--- src/rtl/jesd204b_tpl_pkg.sv ---
`default_nettype none
// -----------------------------------------------------------------------------
// jesd204b_tpl_pkg : shared types, geometry helpers and parameter legality check
// Rev 1.0
// -----------------------------------------------------------------------------
package jesd204b_tpl_pkg;

   localparam int DEF_LANES    = 4;
   localparam int DEF_M        = 8;
   localparam int DEF_N        = 11;
   localparam int DEF_NP       = 16;
   localparam int DEF_CS       = 2;
   localparam int DEF_S        = 1;
   localparam int DEF_F        = 4;
   localparam int DEF_SIGN_EXT = 0;

   typedef enum logic [0:0] {PH0 = 1'b0, PH1 = 1'b1} phase_t;

   function automatic int fo_of(input int f);
      return (f <= 4) ? 4 / f : 1;
   endfunction

   function automatic int tail_of(input int np, input int n, input int cs);
      return np - n - cs;
   endfunction

   localparam int FO = fo_of(DEF_F);
   localparam int T  = tail_of(DEF_NP, DEF_N, DEF_CS);

   // LSB position of a lane octet; octet 0 is the most significant byte of the lane.
   function automatic int octet_bit(input int lane, input int octet);
      return lane * 32 + (3 - octet) * 8;
   endfunction

   function automatic int word_msb(input int frame_bits, input int np, input int w);
      return frame_bits - 1 - w * np;
   endfunction

   function automatic bit params_ok(input int lanes, input int m, input int n, input int np,
                                    input int cs, input int s, input int f);
      bit ok;
      ok = (f == 1) || (f == 2) || (f == 4) || (f == 8);
      ok = ok && (lanes >= 1) && (m >= 1) && (s >= 1) && (n >= 1) && (cs >= 0);
      ok = ok && (np % 4 == 0) && (tail_of(np, n, cs) >= 0);
      ok = ok && (lanes * f * 8 >= m * s * np) && ((lanes * f * 8) % np == 0);
      return ok;
   endfunction

endpackage
`default_nettype wire

--- src/rtl/jesd204b_tpl_word_unpack.sv ---
`default_nettype none
// -----------------------------------------------------------------------------
// jesd204b_tpl_word_unpack : splits one N'-bit word into sample, control and tail flag
// Rev 1.0
// -----------------------------------------------------------------------------
module jesd204b_tpl_word_unpack
   import jesd204b_tpl_pkg::*;
#(
   parameter int NP       = 16,
   parameter int N        = 11,
   parameter int CS       = 2,
   parameter int SIGN_EXT = 0
) (
   input  logic [NP-1:0]                             word,
   output logic [((SIGN_EXT != 0) ? NP : N)-1:0]     sample,
   output logic [((CS > 0) ? CS : 1)-1:0]            ctrl,
   output logic                                      tail_nz
);

   localparam int TAIL_W = tail_of(NP, N, CS);

   logic [N-1:0] raw;
   assign raw = word[NP-1 -: N];

   if (SIGN_EXT != 0 && NP > N) begin : g_sext
      assign sample = {{(NP - N){raw[N-1]}}, raw};
   end else begin : g_plain
      assign sample = raw;
   end

   if (CS > 0) begin : g_ctrl
      assign ctrl = word[NP-N-1 -: ((CS > 0) ? CS : 1)];
   end else begin : g_no_ctrl
      assign ctrl = 1'b0;
   end

   if (TAIL_W > 0) begin : g_tail
      assign tail_nz = |word[((TAIL_W > 0) ? TAIL_W : 1)-1:0];
   end else begin : g_no_tail
      assign tail_nz = 1'b0;
   end

endmodule
`default_nettype wire

--- src/rtl/jesd204b_tpl_rx_deframer.sv ---
`default_nettype none
// -----------------------------------------------------------------------------
// jesd204b_tpl_rx_deframer : JESD204B RX transport layer, link beats to converter samples
// Rev 1.0
// -----------------------------------------------------------------------------
module jesd204b_tpl_rx_deframer
   import jesd204b_tpl_pkg::*;
#(
   parameter int LANES    = DEF_LANES,
   parameter int M        = DEF_M,
   parameter int N        = DEF_N,
   parameter int NP       = DEF_NP,
   parameter int CS       = DEF_CS,
   parameter int S        = DEF_S,
   parameter int F        = DEF_F,
   parameter int SIGN_EXT = DEF_SIGN_EXT
) (
   input  logic                                                  clk,
   input  logic                                                  reset,
   input  logic                                                  link_valid,
   input  logic                                                  link_sof,
   input  logic [LANES*32-1:0]                                   link_data,
   output logic                                                  adc_valid,
   output logic [fo_of(F)*S*M*((SIGN_EXT != 0) ? NP : N)-1:0]    adc_data,
   output logic [fo_of(F)*S*M*((CS > 0) ? CS : 1)-1:0]           adc_ctrl,
   output logic                                                  tail_err,
   output logic [15:0]                                           tail_err_cnt,
   output logic                                                  align_err,
   input  logic                                                  clr_status
);

   localparam int NFO = fo_of(F);
   localparam int SW  = (SIGN_EXT != 0) ? NP : N;
   localparam int CW  = (CS > 0) ? CS : 1;
   localparam int NW  = M * S;
   localparam int FB  = LANES * F * 8;
   localparam int DW  = NFO * NW * SW;
   localparam int CTW = NFO * NW * CW;

   if (!params_ok(LANES, M, N, NP, CS, S, F)) begin : g_bad_params
      $error("jesd204b_tpl_rx_deframer: illegal LANES/M/N/NP/CS/S/F combination");
   end

   logic                      beat_done;
   logic                      align_hit;
   logic [NFO-1:0][FB-1:0]    frame_vec;

   if (F == 8) begin : g_f8
      phase_t                 phase_d, phase_q;
      logic [LANES*32-1:0]    hbuf_d, hbuf_q;

      // A sof always restarts the frame, so a sof on the second half discards the buffer.
      always_comb begin
         phase_d   = phase_q;
         hbuf_d    = hbuf_q;
         beat_done = 1'b0;
         align_hit = 1'b0;
         if (link_valid) begin
            if (link_sof || phase_q == PH0) begin
               hbuf_d    = link_data;
               phase_d   = PH1;
               align_hit = link_sof && (phase_q == PH1);
            end else begin
               phase_d   = PH0;
               beat_done = 1'b1;
            end
         end
      end

      always_ff @(posedge clk) begin
         if (reset) begin
            phase_q <= PH0;
            hbuf_q  <= '0;
         end else begin
            phase_q <= phase_d;
            hbuf_q  <= hbuf_d;
         end
      end

      for (genvar l = 0; l < LANES; l++) begin : g_lane
         for (genvar k = 0; k < 8; k++) begin : g_oct
            if (k < 4) begin : g_buf
               assign frame_vec[0][FB-1-(l*8+k)*8 -: 8] = hbuf_q[octet_bit(l, k) +: 8];
            end else begin : g_cur
               assign frame_vec[0][FB-1-(l*8+k)*8 -: 8] = link_data[octet_bit(l, k-4) +: 8];
            end
         end
      end
   end else begin : g_fle4
      logic unused_sof;
      assign unused_sof = link_sof;
      assign beat_done  = link_valid;
      assign align_hit  = 1'b0;

      for (genvar f = 0; f < NFO; f++) begin : g_frame
         for (genvar l = 0; l < LANES; l++) begin : g_lane
            for (genvar k = 0; k < F; k++) begin : g_oct
               assign frame_vec[f][FB-1-(l*F+k)*8 -: 8] = link_data[octet_bit(l, f*F+k) +: 8];
            end
         end
      end
   end

   logic [DW-1:0]             word_data;
   logic [CTW-1:0]            word_ctrl;
   logic [NFO-1:0][NW-1:0]    word_tnz;
   logic [NFO-1:0]            frame_tail;

   for (genvar f = 0; f < NFO; f++) begin : g_unpack_frame
      for (genvar w = 0; w < NW; w++) begin : g_unpack_word
         jesd204b_tpl_word_unpack #(
            .NP       (NP),
            .N        (N),
            .CS       (CS),
            .SIGN_EXT (SIGN_EXT)
         ) u_unpack (
            .word    (frame_vec[f][word_msb(FB, NP, w) -: NP]),
            .sample  (word_data[(f*NW+w)*SW +: SW]),
            .ctrl    (word_ctrl[(f*NW+w)*CW +: CW]),
            .tail_nz (word_tnz[f][w])
         );
      end
      assign frame_tail[f] = |word_tnz[f];
   end

   logic             s1_valid_d, s1_valid_q;
   logic [DW-1:0]    s1_data_d, s1_data_q;
   logic [CTW-1:0]   s1_ctrl_d, s1_ctrl_q;
   logic [NFO-1:0]   s1_tail_d, s1_tail_q;
   logic             s1_align_d, s1_align_q;

   logic             adc_valid_d, adc_valid_q;
   logic [DW-1:0]    adc_data_d, adc_data_q;
   logic [CTW-1:0]   adc_ctrl_d, adc_ctrl_q;
   logic             tail_err_d, tail_err_q;
   logic [15:0]      tail_err_cnt_d, tail_err_cnt_q;
   logic             align_err_d, align_err_q;
   logic [16:0]      n_err;
   logic [16:0]      cnt_sum;

   always_comb begin
      s1_valid_d = beat_done;
      s1_data_d  = beat_done ? word_data : s1_data_q;
      s1_ctrl_d  = beat_done ? word_ctrl : s1_ctrl_q;
      s1_tail_d  = beat_done ? frame_tail : '0;
      s1_align_d = align_hit;

      adc_valid_d = s1_valid_q;
      adc_data_d  = s1_valid_q ? s1_data_q : adc_data_q;
      adc_ctrl_d  = s1_valid_q ? s1_ctrl_q : adc_ctrl_q;

      n_err = '0;
      for (int i = 0; i < NFO; i++) begin
         n_err = n_err + {16'd0, s1_tail_q[i] & s1_valid_q};
      end
      cnt_sum        = {1'b0, tail_err_cnt_q} + n_err;
      tail_err_cnt_d = cnt_sum[16] ? 16'hFFFF : cnt_sum[15:0];
      tail_err_d     = tail_err_q | (n_err != 17'd0);
      align_err_d    = align_err_q | s1_align_q;

      // Clearing wins over the beat arriving in the same cycle; its errors are lost.
      if (clr_status) begin
         tail_err_cnt_d = '0;
         tail_err_d     = 1'b0;
         align_err_d    = 1'b0;
      end
   end

   always_ff @(posedge clk) begin
      if (reset) begin
         s1_valid_q     <= 1'b0;
         s1_data_q      <= '0;
         s1_ctrl_q      <= '0;
         s1_tail_q      <= '0;
         s1_align_q     <= 1'b0;
         adc_valid_q    <= 1'b0;
         adc_data_q     <= '0;
         adc_ctrl_q     <= '0;
         tail_err_q     <= 1'b0;
         tail_err_cnt_q <= '0;
         align_err_q    <= 1'b0;
      end else begin
         s1_valid_q     <= s1_valid_d;
         s1_data_q      <= s1_data_d;
         s1_ctrl_q      <= s1_ctrl_d;
         s1_tail_q      <= s1_tail_d;
         s1_align_q     <= s1_align_d;
         adc_valid_q    <= adc_valid_d;
         adc_data_q     <= adc_data_d;
         adc_ctrl_q     <= adc_ctrl_d;
         tail_err_q     <= tail_err_d;
         tail_err_cnt_q <= tail_err_cnt_d;
         align_err_q    <= align_err_d;
      end
   end

   assign adc_valid    = adc_valid_q;
   assign adc_data     = adc_data_q;
   assign adc_ctrl     = adc_ctrl_q;
   assign tail_err     = tail_err_q;
   assign tail_err_cnt = tail_err_cnt_q;
   assign align_err    = align_err_q;

endmodule
`default_nettype wire

--- config.mk ---
export PLATFORM = asap7
export DESIGN_NAME = jesd204b_tpl_rx_deframer
export DESIGN_NICKNAME = d
export VERILOG_FILES = /design/src/rtl/jesd204b_tpl_pkg.sv /design/src/rtl/jesd204b_tpl_word_unpack.sv /design/src/rtl/jesd204b_tpl_rx_deframer.sv
export SDC_FILE = /design/constraint.sdc
export NUM_CORES = 1
export LEC_CHECK = 0
export BUFFER_PORTS_ARGS = -buffer_cell BUFx2_ASAP7_75t_R
export CORE_ASPECT_RATIO = 0.8
export CORE_UTILIZATION = 51
export CORNER = TC
export CTS_BUF_LIST = BUFx4_ASAP7_75t_R
export DETAILED_ROUTE_END_ITERATION = 12
export PLACE_DENSITY = 0.8
export SLEW_MARGIN = 20
export SYNTH_ARGS = -nofsm -noshare
export SYNTH_HDL_FRONTEND = slang
export SYNTH_HIERARCHICAL = 1
export SYNTH_MINIMUM_KEEP_SIZE = 0
export SYNTH_SLANG_ARGS = --single-unit
export TNS_END_PERCENT = 10
--- constraint.sdc ---
# times in ps, capacitances in fF
create_clock -name clk -period 240 [get_ports clk]
set_input_delay 24 -clock clk [delete_from_list [all_inputs] [get_ports clk]]
set_output_delay 24 -clock clk [all_outputs]
set_load 2 [all_outputs]
After elaboration in Yosys (flattened, before gate mapping):

Cells that the tools add are included.

* input bits: 133
* output and inout bits: 123
* register bits: 228
* logic and storage cells: 17

* mux-type cells: 1
* add/subtract/negate cells: 1
* bitwise operators: 3
* reduce and logical (&&, ||, !) cells: 3

Operators with widths (number)
* 24-bit OR reduction: 1
* 16-bit by 1-bit adder with 17-bit output: 1
* 16-bit 2-to-1 mux: 1
* 2-bit OR reduction: 2
* 1-bit bitwise AND: 1
* 1-bit NOT: 1
* 1-bit bitwise OR: 1

Logic depth before layout (Yosys ltp):

Gate-level depths: netlist of run 1.

* depth in word-level cells: 3
* mapped depth: 7
* mapped depth without buffers: 4

Hierarchy:

The synthesis of run 1 kept the hierarchy.

By module, submodules not included
* jesd204b_tpl_rx_deframer: cells an instance 1115, times used 1, area an instance 136.163 µm², sequential area each 66.485 µm²
* jesd204b_tpl_word_unpack: cells an instance 14, times used 8, area an instance 1.035 µm², sequential area each 0.000 µm²

Worst setup path before layout of run 1:

No wires, ideal clock.

* kind: register to register
* from: reg s1_valid_q, in the netlist adc_valid_d
* to: reg tail_err_cnt_q[10], in the netlist tail_err_cnt[10]
* buffers on the path: 3
* library setup time: 18.0 ps
* cell stages (with the launch flop): 8
* slack: -25.0 ps
* data required time: 222.0 ps
* arrival time: 247.1 ps
* clock period less this slack: 265.0 ps
* path through: DFFHQNx1 -> BUFx6f -> OR5x1 -> BUFx6f -> NOR3x2 -> AND4x1 -> BUFx6f -> OA21x2

* word-level cells in the longest chain between the ends: 3

Ends and longest elaborated chain
* start, declared: line jesd204b_tpl_rx_deframer.sv:126 `logic s1_valid_d, s1_valid_q;`
* start signal, assigned: line jesd204b_tpl_rx_deframer.sv:183 `s1_valid_q <= s1_valid_d;`
* 1-bit bitwise AND: line jesd204b_tpl_rx_deframer.sv:154 `n_err = n_err + {16'd0, s1_tail_q[i] & s1_valid_q};`
* 16-bit by 1-bit adder with 17-bit output: line jesd204b_tpl_rx_deframer.sv:156 `cnt_sum = {1'b0, tail_err_cnt_q} + n_err;`
* 16-bit 2-to-1 mux: line jesd204b_tpl_rx_deframer.sv:157 `tail_err_cnt_d = cnt_sum[16] ? 16'hFFFF : cnt_sum[15:0];`
* end signal, assigned: line jesd204b_tpl_rx_deframer.sv:192 `tail_err_cnt_q <= tail_err_cnt_d;`
* end, declared: line jesd204b_tpl_rx_deframer.sv:136 `logic [15:0] tail_err_cnt_d, tail_err_cnt_q;`

Every way passes these cells.
A chain may end at the register's enable or synchronous reset.

==> results by group, run 1 <==
Status
  • Status: finished with violations
  • Failing checks: setup timing

Power
  • PwrDens: 13600 mW/mm^2
  • VDD IR max: 0.00358 V
  • Leak Pwr: 0.158 uW

Setup path
  • Critical path buffer and inverter count: 2
  • Worst setup path class: reg -> reg
  • Slowest stage delay, CP: 69 ps
  • Max FO, Critical Path: 64
  • CP Data Arrival Time: between 300 and 400 ps
  • CP required: 316 ps
  • CP max stage cell: DFFHQNx3
  • CP endpoint kind: register
  • Critical path, cell by cell: BUFx3, BUFx10, NAND2x1, OA211x2
  • Worst path top cell family by delay: buffers and inverters
  • Startpoint types: register

Timing
  • Final-report setup violation count: 95
  • Final Max Slew Viols: 0
  • Setup WS post-layout: -34.4 ps
  • Rel. slew slack: between 30% and 40%
  • Least-Margin Pin Slew: 201 ps
  • Setup TNS: -1453 ps
  • Final Hold Viols: 0
  • Clk_skew: 6.23 ps
  • Fin crit share: 114%
  • Fmax: 3640 MHz
  • RSZ-0062 raised after global routing: yes
  • WHS: 5.93 ps
  • Crit path time final: 274 ps

Clocking
  • Clock sinks: 228
  • CTS H-Tree Depth: 2
  • CTS tree: done
  • CTS Buf Count: 40
  • Max Root-Sink Buffers: 3
  • Root Buffer: BUFx4
  • Worst-Skew Late Latency: around 92 ps
  • Clock slew at reported path FFs: 17 ps

Synth
  • Async SR Flop Fraction: 0%
  • Ys flop type: DFFHQNx1
  • Post-synth top cells: INVx1, DFFHQNx1, OA211x2
  • Synth Register Bits: 228
  • Most frequent cell after synthesis: INVx1
  • Dominant cells by area after synthesis: DFFHQNx1, OA211x2, NAND2x1, INVx1, BUFx2
  • Syn avg cell area: 0.118 um^2
  • Mapped Cells: 1227
  • Post-Syn Nets: 1360
  • Sequential fraction of the synthesis area: 46.0%
  • Synthesis warning total: 40
  • Synth cell types: 22
  • Mapped Area: 144 um^2
  • Yosys top cell by area: DFFHQNx1
  • Synth top area share: 46.0%

Floorplan
  • Die Span Y: around 17 um
  • Io pins: 256
  • Die W: 20.8 um
  • Row count: 55
  • Core area: around 280 um^2
  • Die footprint: 355 um^2
  • Starting Density: 51.9%

Detailed routing
  • Via count: 10700
  • Via density: about 6
  • Final WL: 2850 um
  • Residual DRC: 0
  • Drt initial violations: 354
  • Post-route ant nets: 0
  • Drt first pass iters: 4
  • WL/cell: around 1.6 um

Finish
  • Final nets: 1737
  • Ant diodes: 0
  • Fill cell count: 1270
  • Finished layout cell area: 180 um^2
  • Syn-to-layout area delta: 24.8%
  • Share of cells above drive strength 1: 51.2%

Placed design
  • HPWL Detailed: 1810 um
  • Port Buf Inserts: around 250
  • RePlAce Congestion: 0.564
  • Place WS: -23.9 ps
  • Area of placed instances: 156 um^2

GRT
  • Number of global-route vias before repair: roughly 11000
  • Total gr overflow: 0
  • Total Routing Usage GR: 9.66%
  • Pin count of the biggest net entering global routing: 104
  • First-pass GRT wire length: 4650 um

Min path
  • Hold Path Class: in -> reg

Job
  • Max-Cap Viols: 0
metal layers:
| metal | GRT usage (%) | wire length, um |
|---|---|---|
| M6 | 0 | 0 |
| M2 | 19.8 | 1000 |
| M7 | 0 | 0 |
| M4 | 3.34 | 269 |
| M3 | 20.3 | 1390 |
| M5 | 3.63 | 182 |
report_power, final:
group          internal, uW  switching [uW]  total, uW
Clock                   420             394        813
Sequential             1200            34.7       1230
Combinational           218             185        403
cells by family (layout without fill, tap and decap cells):
family | count (synthesis) | count (layout) | share of synthesized area, %
xor gates and xnor gates | 9 | 9 | 0.999
other | 1 | 1 | 0.0303
buffers and inverters | 509 | 906 | 19.2
and+or+nand+nor | 251 | 251 | 15.5
AOI/OAI and AO/OA | 229 | 229 | 18.3
DFF | 228 | 228 | 46.0
layout by cell type, fill, tap and decap left out, drive strengths merged:
cell type / instances
OR2: 2
OR5: 2
XNOR2: 9
OA211: 210
TIELO: 1
AND5: 1
INV: 337
OR3: 17
OAI21: 2
AOI21: 1
AO21: 2
NOR2: 4
NAND2: 209
OR4: 5
DFFHQN: 228
BUF: 569
AND3: 5
AND2: 3
NOR3: 1
OA21: 14
AND4: 2
tightest hold or removal path, stage by stage:
cell and delay, ps:
BUFx2 16, BUFx2 18, INVx1 8, NAND2x1 8, OA211x2 35
worst paths after layout:
| kind | start | endpoint | slack [ps] | cells after the start |
|---|---|---|---|---|
| worst min-delay path | link_data[8] | s1_data_q[14]$_SDFFE_PP0P_ | 6 | 5 |
| worst max-delay path | adc_valid_d$_SDFF_PP0_ | adc_data[65]$_SDFFE_PP0P_ | -34 | 4 |
| worst min register to register | tail_err$_SDFF_PP0_ | tail_err$_SDFF_PP0_ | 68 | 2 |
| worst max register to register | adc_valid_d$_SDFF_PP0_ | adc_data[65]$_SDFFE_PP0P_ | -34 | 4 |
metrics by stage:
stage / power [uW] / util, % / cells
global placement: 1600 / 56.2 / 1440
finish: 2450 / 64.8 / 1734
detailed placement: 1600 / 56.2 / 1440
floorplan: 1540 / - / 1227
CTS: 2450 / 64.4 / 1733
global route: 2520 / 64.8 / 1734
sequential cells by signal, summed over array words and instances, names as in the netlist:
| name | flops |
|---|---|
| tail_err | 1 |
| s1_tail_q | 1 |
| adc_ctrl | 16 |
| adc_data | 88 |
| adc_valid_d | 1 |
| s1_ctrl_q | 16 |
| s1_data_q | 88 |
| tail_err_cnt | 16 |
| adc_valid | 1 |
cell type report:
cell class                 count  area, um^2  share of cell area (%)
sequential                   228        66.5                    36.9
multi-input combinational    489        51.1                    28.3
timing repair buffer         513        38.8                    21.5
inverter                     331        14.5                    8.06
clock buffer                  56        5.72                    3.17
tap                          110        3.21                    1.78
clock inverter                 6       0.379                   0.210
tie                            1      0.0437                  0.0243
timing repair:
item,CTS,global route
endpoints found under the hold margin,121,1
hold buffers,229,1
pin swaps,12,27
setup endpoints to repair,56,109
resized for setup,2,19
setup buffers,2,0
Note: power is estimated with default switching activity, not from simulation.
==> run 2: changes to the inputs <==
--- a/config.mk
+++ b/config.mk
@@ -12,4 +12,5 @@
 export CTS_BUF_LIST = BUFx4_ASAP7_75t_R
 export DETAILED_ROUTE_END_ITERATION = 12
+export MAX_ROUTING_LAYER = M5
 export PLACE_DENSITY = 0.8
 export SLEW_MARGIN = 20
==> constraint.sdc (replaced) <==
# times in ps, capacitances in fF
create_clock -name clk -period 240 [get_ports clk]
set_input_delay 48 -clock clk [delete_from_list [all_inputs] [get_ports clk]]
set_output_delay 48 -clock clk [all_outputs]
set_load 2 [all_outputs]
==> run 2 against run 1 <==
  * The run still ends with setup timing unresolved
  * Core utilization decreased by 4.6 points
  * First-iteration DRC count decreased by 25%
  * Largest power group unchanged
  * Critical path type unchanged
  * Final area decreased by 7.1%
  * Sequential power about the same
  * Critical path depth unchanged
  * Clock power decreased by 2%
  * Setup slack got worse by 8.3 ps
  * Via count decreased by 10%
  * Routed wire length decreased by 9.6%
  * Combinational power decreased by 13%
  * Highest routed layer unchanged
==> results by group, run 2 (synthesized netlist as in run 1, its figures left out) <==
GRT
  • Number of global-route vias before repair: 9142 (was 10600)
  • Total Routing Usage GR: 11.2% (was 9.66%)
  • First-pass GRT wire length: 4110 um (was 4650 um)
  • Pin count of the biggest net entering global routing: 86 (was 104)
  • Total gr overflow: 0 (unchanged)

Power
  • PwrDens: 14200 mW/mm^2 (was 13600 mW/mm^2)
  • VDD IR max: 0.00357 V (was 0.00358 V)
  • Leak Pwr: 0.153 uW (was 0.158 uW)

Detailed routing
  • Via density: 6.28 (was 6.18)
  • Drt first pass iters: 4 (unchanged)
  • Post-route ant nets: 0 (unchanged)
  • Final WL: 2570 um (was 2850 um)
  • Top sig layer: M5 (unchanged)
  • M2 WL: 982 um (was 1000 um)
  • Via count: 9632 (was 10700)
  • M3 routed WL: 1160 um (was 1390 um)
  • WL/cell: 1.68 um (was 1.64 um)
  • Detail Route M4 WL: 240 um (was 269 um)
  • Drt initial violations: 265 (was 354)
  • Residual DRC: 0 (unchanged)

Setup path
  • Max FO, Critical Path: 61 (was 64)
  • Reg2reg start: adc_valid_d$_SDFF_PP0_ (unchanged)
  • Reg2Reg Capture Point: adc_data[44]$_SDFFE_PP0P_ (was adc_data[65]$_SDFFE_PP0P_)
  • Setup slack, reg-to-reg: -43 ps (was -34 ps)
  • CP Data Arrival Time: 359 ps (was 351 ps)
  • Worst R2R Path Depth: 4 (unchanged)
  • Startpoint types: register (unchanged)
  • CP required: 316 ps (about the same)
  • Worst setup path class: reg -> reg (unchanged)
  • CP endpoint kind: register (unchanged)
  • CP Capture Point: adc_data[44]$_SDFFE_PP0P_ (was adc_data[65]$_SDFFE_PP0P_)
  • Worst setup path startpoint: adc_valid_d$_SDFF_PP0_ (unchanged)

Floorplan
  • Core area: 278 um^2 (unchanged)
  • Io pins: 256 (unchanged)
  • Row count: 55 (unchanged)
  • Die W: 20.8 um (unchanged)
  • Starting Density: 51.9% (unchanged)
  • Die Span Y: 17.1 um (unchanged)
  • Die footprint: 355 um^2 (unchanged)

Timing
  • Setup WS post-layout: -42.7 ps (was -34.4 ps)
  • Clk_skew: 5.86 ps (was 6.23 ps)
  • Fin crit share: 118% (was 114%)
  • RSZ-0062 raised after global routing: yes (unchanged)
  • Final Hold Viols: 0 (unchanged)
  • Setup TNS: -1111 ps (was -1453 ps)
  • Least-Margin Pin Slew: 171 ps (was 201 ps)
  • Final Max Slew Viols: 0 (unchanged)
  • Final-report setup violation count: 65 (was 95)
  • Rel. slew slack: 46.6% (was 37.2%)
  • Crit path time final: 283 ps (was 274 ps)
  • Fmax: 3540 MHz (was 3640 MHz)
  • WHS: 6.29 ps (was 5.93 ps)

Finish
  • Final nets: 1536 (was 1737)
  • Commonest non-fill, non-tap cell in the layout: INVx1 (was BUFx2)
  • Ant diodes: 0 (unchanged)
  • Post-layout util: 60.2% (was 64.8%)
  • Area taken by multi-input logic gates: 50.7 um^2 (was 51.1 um^2)
  • Share of cells above drive strength 1: 44.5% (was 51.2%)
  • Syn-to-layout area delta: 16.0% (was 24.8%)
  • Most frequent cells in the layout: INVx1, DFFHQNx1, OA211x2 (was BUFx2, INVx1, DFFHQNx1)
  • Register Area: 66.5 um^2 (unchanged)
  • Fill cell count: 1418 (was 1270)
  • Finished layout cell area: 168 um^2 (was 180 um^2)

Job
  • Max-Cap Viols: 0 (unchanged)

Clocking
  • CTS H-Tree Depth: 2 (unchanged)
  • CTS Buf Count: 39 (was 40)
  • Worst-Skew Late Latency: 90 ps (was 92 ps)
  • CTS tree: done (unchanged)
  • Clock sinks: 228 (unchanged)
  • Root Buffer: BUFx4 (unchanged)
  • Clock slew at reported path FFs: 19 ps (was 17 ps)
  • Max Root-Sink Buffers: 3 (unchanged)

Placed design
  • RePlAce Congestion: 0.613 (was 0.564)
  • Port Buf Inserts: 253 (unchanged)
  • Area of placed instances: 157 um^2 (was 156 um^2)
  • HPWL Detailed: 1820 um (was 1810 um)

Status
  • Failing checks: setup timing (unchanged)
  • Status: finished with violations (unchanged)

Min path
  • Hold Path Class: in -> reg (unchanged)
run 2: changes by cell type in the layout (fill, tap and decap cells not counted):
cell,delta
BUFx10,-1
INVx3,+3
BUFx4,-3
BUFx12f,+1
BUFx4f,+1
NAND2x2,-7
BUFx6f,+8
NAND2x1,+7
INVx1,-9
BUFx3,+109
INVx4,-1
BUFx2,-316
INVx2,+7
run 2: through the flow:
| stage | power, uW | cells | setup slack (ps) |
|---|---|---|---|
| after floorplan | 1540 | 1227 | -24.1 |
| after detailed placement | 1600 | 1444 | -24.4 |
| after global placement | 1600 | 1444 | -23.5 |
| final | 2380 | 1533 | -42.7 |
| after CTS | 2370 | 1516 | -22.6 |
| after global routing | 2460 | 1533 | -32.7 |
run 2: where the power goes:
part           internal (uW)  switching, uW  leakage, uW
clock network            412            386      0.00687
registers               1200           33.7       0.0515
logic                    183            167       0.0941
total                   1790            587        0.153
run 2: final cells by class:
| cell class | instances | share of cell area (%) |
|---|---|---|
| Sequential cell | 228 | 39.7 |
| Inverter | 331 | 8.78 |
| Timing Repair Buffer | 313 | 15.8 |
| Clock inverter | 6 | 0.209 |
| Multi-Input combinational cell | 489 | 30.2 |
| Tap cell | 110 | 1.91 |
| Tie cell | 1 | 0.0261 |
| Clock buffer | 55 | 3.35 |
run 2: how the worst min path moves through the flow:
stage                         from                          to  slack, ps  cells past startpoint
3_3_place_gp   tail_err$_SDFF_PP0_         tail_err$_SDFF_PP0_         68                      2
5_1_grt             link_data[106]  s1_data_q[82]$_SDFFE_PP0P_       -0.2                      4
4_1_cts              link_data[23]   s1_data_q[2]$_SDFFE_PP0P_          2                      4
2_1_floorplan                reset        adc_valid$_SDFF_PP0_         43                      1
6_report             link_data[63]  s1_data_q[32]$_SDFFE_PP0P_          6                      4
3_5_place_dp   tail_err$_SDFF_PP0_         tail_err$_SDFF_PP0_         69                      2
run 2: routing by layer:
layer / up-vias / GRT usage (%)
M7: - / -
M2: 4873 / 18.9
M5: 0 / 3.84
M4: 221 / 3.21
M1: 4024 / -
M6: 0 / -
M3: 514 / 16.3
run 2: timing repair:
item / CTS / global route
endpoints found under the setup margin: 102 / 204
setup buffers: 9 / 0
hold buffers: 2 / 17
gates cloned: 0 / 0
resized for setup: 32 / 105
pin swaps: 10 / 5
endpoints found under the hold margin: 1 / 17
run 2: worst max-delay path: stages (launching register included):
cell and delay, ps:
DFFHQNx3 71, BUFx4f 35, BUFx10 38, NAND2x1 38, OA211x2 31
==> run 3: changes to the inputs <==
Settings changed: ABC_AREA from default to 1.
==> run 3 against run 2 <==
  * The flow still finishes with violations (setup timing)
  * Register-to-register slack improved by 43 ps
  * Maximum frequency rose by 16%
  * Sequential share of layout area fell by 3.9 points
  * First-iteration DRC count fell by 40%
  * Via count rose by 12%
  * Largest cell class unchanged
  * Total power rose by 3.3%
  * Cell count rose by 10%
  * Routed wire length rose by 19%
==> results by group, run 3 <==
Setup path
  • Worst setup path class: reg -> out (was reg -> reg)
  • Worst setup path startpoint: tail_err_cnt[4]$_SDFF_PP0_ (was adc_valid_d$_SDFF_PP0_)
  • Startpoint types: register (unchanged)
  • CP Data Arrival Time: 197 ps (was 359 ps)
  • CP endpoint kind: output pin (was register)
  • Worst R2R Path Depth: 4 (unchanged)
  • CP required: 192 ps (was 316 ps)
  • Reg2reg start: adc_valid_d$_SDFF_PP0_ (unchanged)
  • Max FO, Critical Path: 4 (was 61)

Timing
  • Fmax: 4090 MHz (was 3540 MHz)
  • Crit path time final: 245 ps (was 283 ps)
  • Rel. slew slack: 78.0% (was 46.6%)
  • Final Hold Viols: 0 (unchanged)
  • Final-report setup violation count: 10 (was 65)
  • Least-Margin Pin Slew: 70.5 ps (was 171 ps)
  • Setup WS post-layout: -4.58 ps (was -42.7 ps)
  • Setup TNS: -21.8 ps (was -1111 ps)
  • Final Max Slew Viols: 0 (unchanged)
  • Clk_skew: 5.90 ps (was 5.86 ps)
  • Fin crit share: 102% (was 118%)
  • RSZ-0062 raised after global routing: yes (unchanged)

Power
  • Switching part of the total power: 24.4% (was 24.7%)
  • Clock share of power: 32.2% (was 33.5%)
  • PwrDens: 13300 mW/mm^2 (was 14200 mW/mm^2)
  • Sequential share of power: 50.2% (was 51.8%)
  • VDD IR max: 0.00453 V (was 0.00357 V)
  • Logic gate share of total power: 17.6% (was 14.7%)
  • NetSw: 600 uW (was 587 uW)
  • Total Power: 2460 uW (was 2380 uW)
  • Internal: 1860 uW (was 1790 uW)
  • Leak Pwr: 0.176 uW (was 0.153 uW)

Clocking
  • Clock slew at reported path FFs: 20 ps (was 19 ps)
  • Clock sinks: 228 (unchanged)
  • CTS tree: done (unchanged)
  • CTS Buf Count: 39 (unchanged)
  • Max Root-Sink Buffers: 3 (unchanged)
  • Root Buffer: BUFx4 (unchanged)
  • Worst-Skew Late Latency: 91 ps (was 90 ps)
  • CTS H-Tree Depth: 2 (unchanged)

Min path
  • Hold path cells: 4 (unchanged)
  • Hold Path Class: in -> reg (unchanged)
  • Hold Path Origin: reset (was link_data[63])

Synth
  • Synthesis warning total: 40 (unchanged)
  • Async SR Flop Fraction: 0% (unchanged)
  • Most frequent cell after synthesis: INVx1 (unchanged)
  • Syn avg cell area: 0.125 um^2 (was 0.118 um^2)
  • Synth top area share: 45.5% (was 46.0%)
  • Yosys top cell by area: DFFHQNx1 (unchanged)
  • Sequential fraction of the synthesis area: 45.5% (was 46.0%)
  • Mapped Area: 146 um^2 (was 144 um^2)
  • Synth Register Bits: 228 (unchanged)
  • Post-Syn Nets: 1301 (was 1360)
  • Ys flop type: DFFHQNx1 (unchanged)
  • Post-synth top cells: INVx1, DFFHQNx1, OA21x2 (was INVx1, DFFHQNx1, OA211x2)
  • Synth cell types: 29 (was 22)
  • Mapped Cells: 1168 (was 1227)
  • Dominant cells by area after synthesis: DFFHQNx1, OA21x2, OA211x2, BUFx2, INVx1 (was DFFHQNx1, OA211x2, NAND2x1, INVx1, BUFx2)

Floorplan
  • Io pins: 256 (unchanged)
  • Die footprint: 359 um^2 (was 355 um^2)
  • Die Span Y: 17.1 um (about the same)
  • Row count: 55 (unchanged)
  • Die W: 20.9 um (was 20.8 um)
  • Core area: 281 um^2 (was 278 um^2)
  • Starting Density: 52.1% (was 51.9%)

Detailed routing
  • WL/cell: 1.81 um (was 1.68 um)
  • Via count: 10700 (was 9632)
  • Residual DRC: 0 (unchanged)
  • Drt initial violations: 158 (was 265)
  • Final WL: 3060 um (was 2570 um)
  • Drt first pass iters: 4 (unchanged)
  • Post-route ant nets: 0 (unchanged)
  • Via density: 6.34 (was 6.28)

Job
  • Max-Cap Viols: 0 (unchanged)

GRT
  • Number of global-route vias before repair: 10400 (was 9142)
  • Pin count of the biggest net entering global routing: 48 (was 86)
  • Total gr overflow: 0 (unchanged)
  • Total Routing Usage GR: 12.9% (was 11.2%)
  • First-pass GRT wire length: 4810 um (was 4110 um)

Finish
  • Final nets: 1701 (was 1536)
  • Commonest non-fill, non-tap cell in the layout: BUFx2 (was INVx1)
  • Register Area: 66.5 um^2 (about the same)
  • Most frequent cells in the layout: BUFx2, INVx1, DFFHQNx1 (was INVx1, DFFHQNx1, OA211x2)
  • Share of cells above drive strength 1: 61.5% (was 44.5%)
  • Syn-to-layout area delta: 27.0% (was 16.0%)
  • Ant diodes: 0 (unchanged)
  • Area taken by multi-input logic gates: 55.5 um^2 (was 50.7 um^2)
  • Fill cell count: 1172 (was 1418)

Status
  • Failing checks: setup timing (unchanged)
  • Status: finished with violations (unchanged)

Placed design
  • HPWL Detailed: 1910 um (was 1820 um)
  • Port Buf Inserts: 253 (unchanged)
  • RePlAce Congestion: 0.598 (was 0.613)
## run 3: final timing paths
path	endpoint	slack (ps)
hold reg to reg	tail_err_cnt[15]$_SDFF_PP0_	56
setup / recovery	tail_err_cnt[4]	-5
hold / removal	adc_valid$_SDFF_PP0_	7
setup reg to reg	adc_data[60]$_SDFFE_PP0P_	0.6
## run 3: cells by family (layout without fill, tap and decap cells)
| kind of cell | after synthesis | after routing | share of synthesized area [%] |
|---|---|---|---|
| compound gates | 338 | 338 | 24.8 |
| xor+xnor | 8 | 8 | 0.888 |
| buf+inv | 419 | 834 | 16.5 |
| flops | 228 | 228 | 45.5 |
| other cells | 1 | 1 | 0.0299 |
| simple gates | 174 | 174 | 12.3 |
## run 3: area by class of cell
class / count / share of cell area (%)
Multi-Input combinational cell: 520 / 29.9
Inverter: 242 / 5.88
Tap cell: 110 / 1.73
Tie cell: 1 / 0.0236
Sequential cell: 228 / 35.9
Timing Repair Buffer: 536 / 23.6
Clock buffer: 56 / 3.08
## run 3: critical path, stage by stage, from the launching register on
cell and delay, ps:
DFFHQNx1 69, INVx1 16, BUFx3 21
## run 3: per-stage QoR
stage / hold slack [ps] / setup WS, ps / util, % / instance area [um^2] / std cells
floorplan: 43.5 / 21.2 / - / 146 / 1168
global placement: 57.5 / 4.95 / 56.9 / 160 / 1397
detailed placement: 56.9 / 1.82 / 56.9 / 160 / 1397
CTS: 1.06 / -12.5 / 64.9 / 182 / 1672
global route: 0.290 / -16.6 / 66.1 / 186 / 1693
finish: 7.14 / -4.58 / 66.1 / 186 / 1693
## run 3: per-layer routing
metal / vias up / routed length (um) / global-route usage [%]
M2: 5539 / 1120 / 21.5
M6: 0 / 0 / -
M1: 4350 / - / -
M5: 0 / 150 / 3.37
M4: 187 / 331 / 3.72
M7: - / 0 / -
M3: 664 / 1460 / 20.0
## run 3: repair_timing
item                                    in CTS  in global routing
gates resized for setup                     33                 88
setup buffers                               10                 23
hold buffers                               210                  1
endpoints found under the setup margin      17                123
endpoints found under the hold margin      108                  1
## run 3: power groups by stage
stage / Combinational [uW] / Clock [uW] / Sequential [uW]
after floorplan: 287 / 0 / 1270
after global placement: 355 / 0 / 1270
after detailed placement: 358 / 0 / 1270
after CTS: 418 / 796 / 1230
after global routing: 453 / 839 / 1240
final: 433 / 793 / 1230
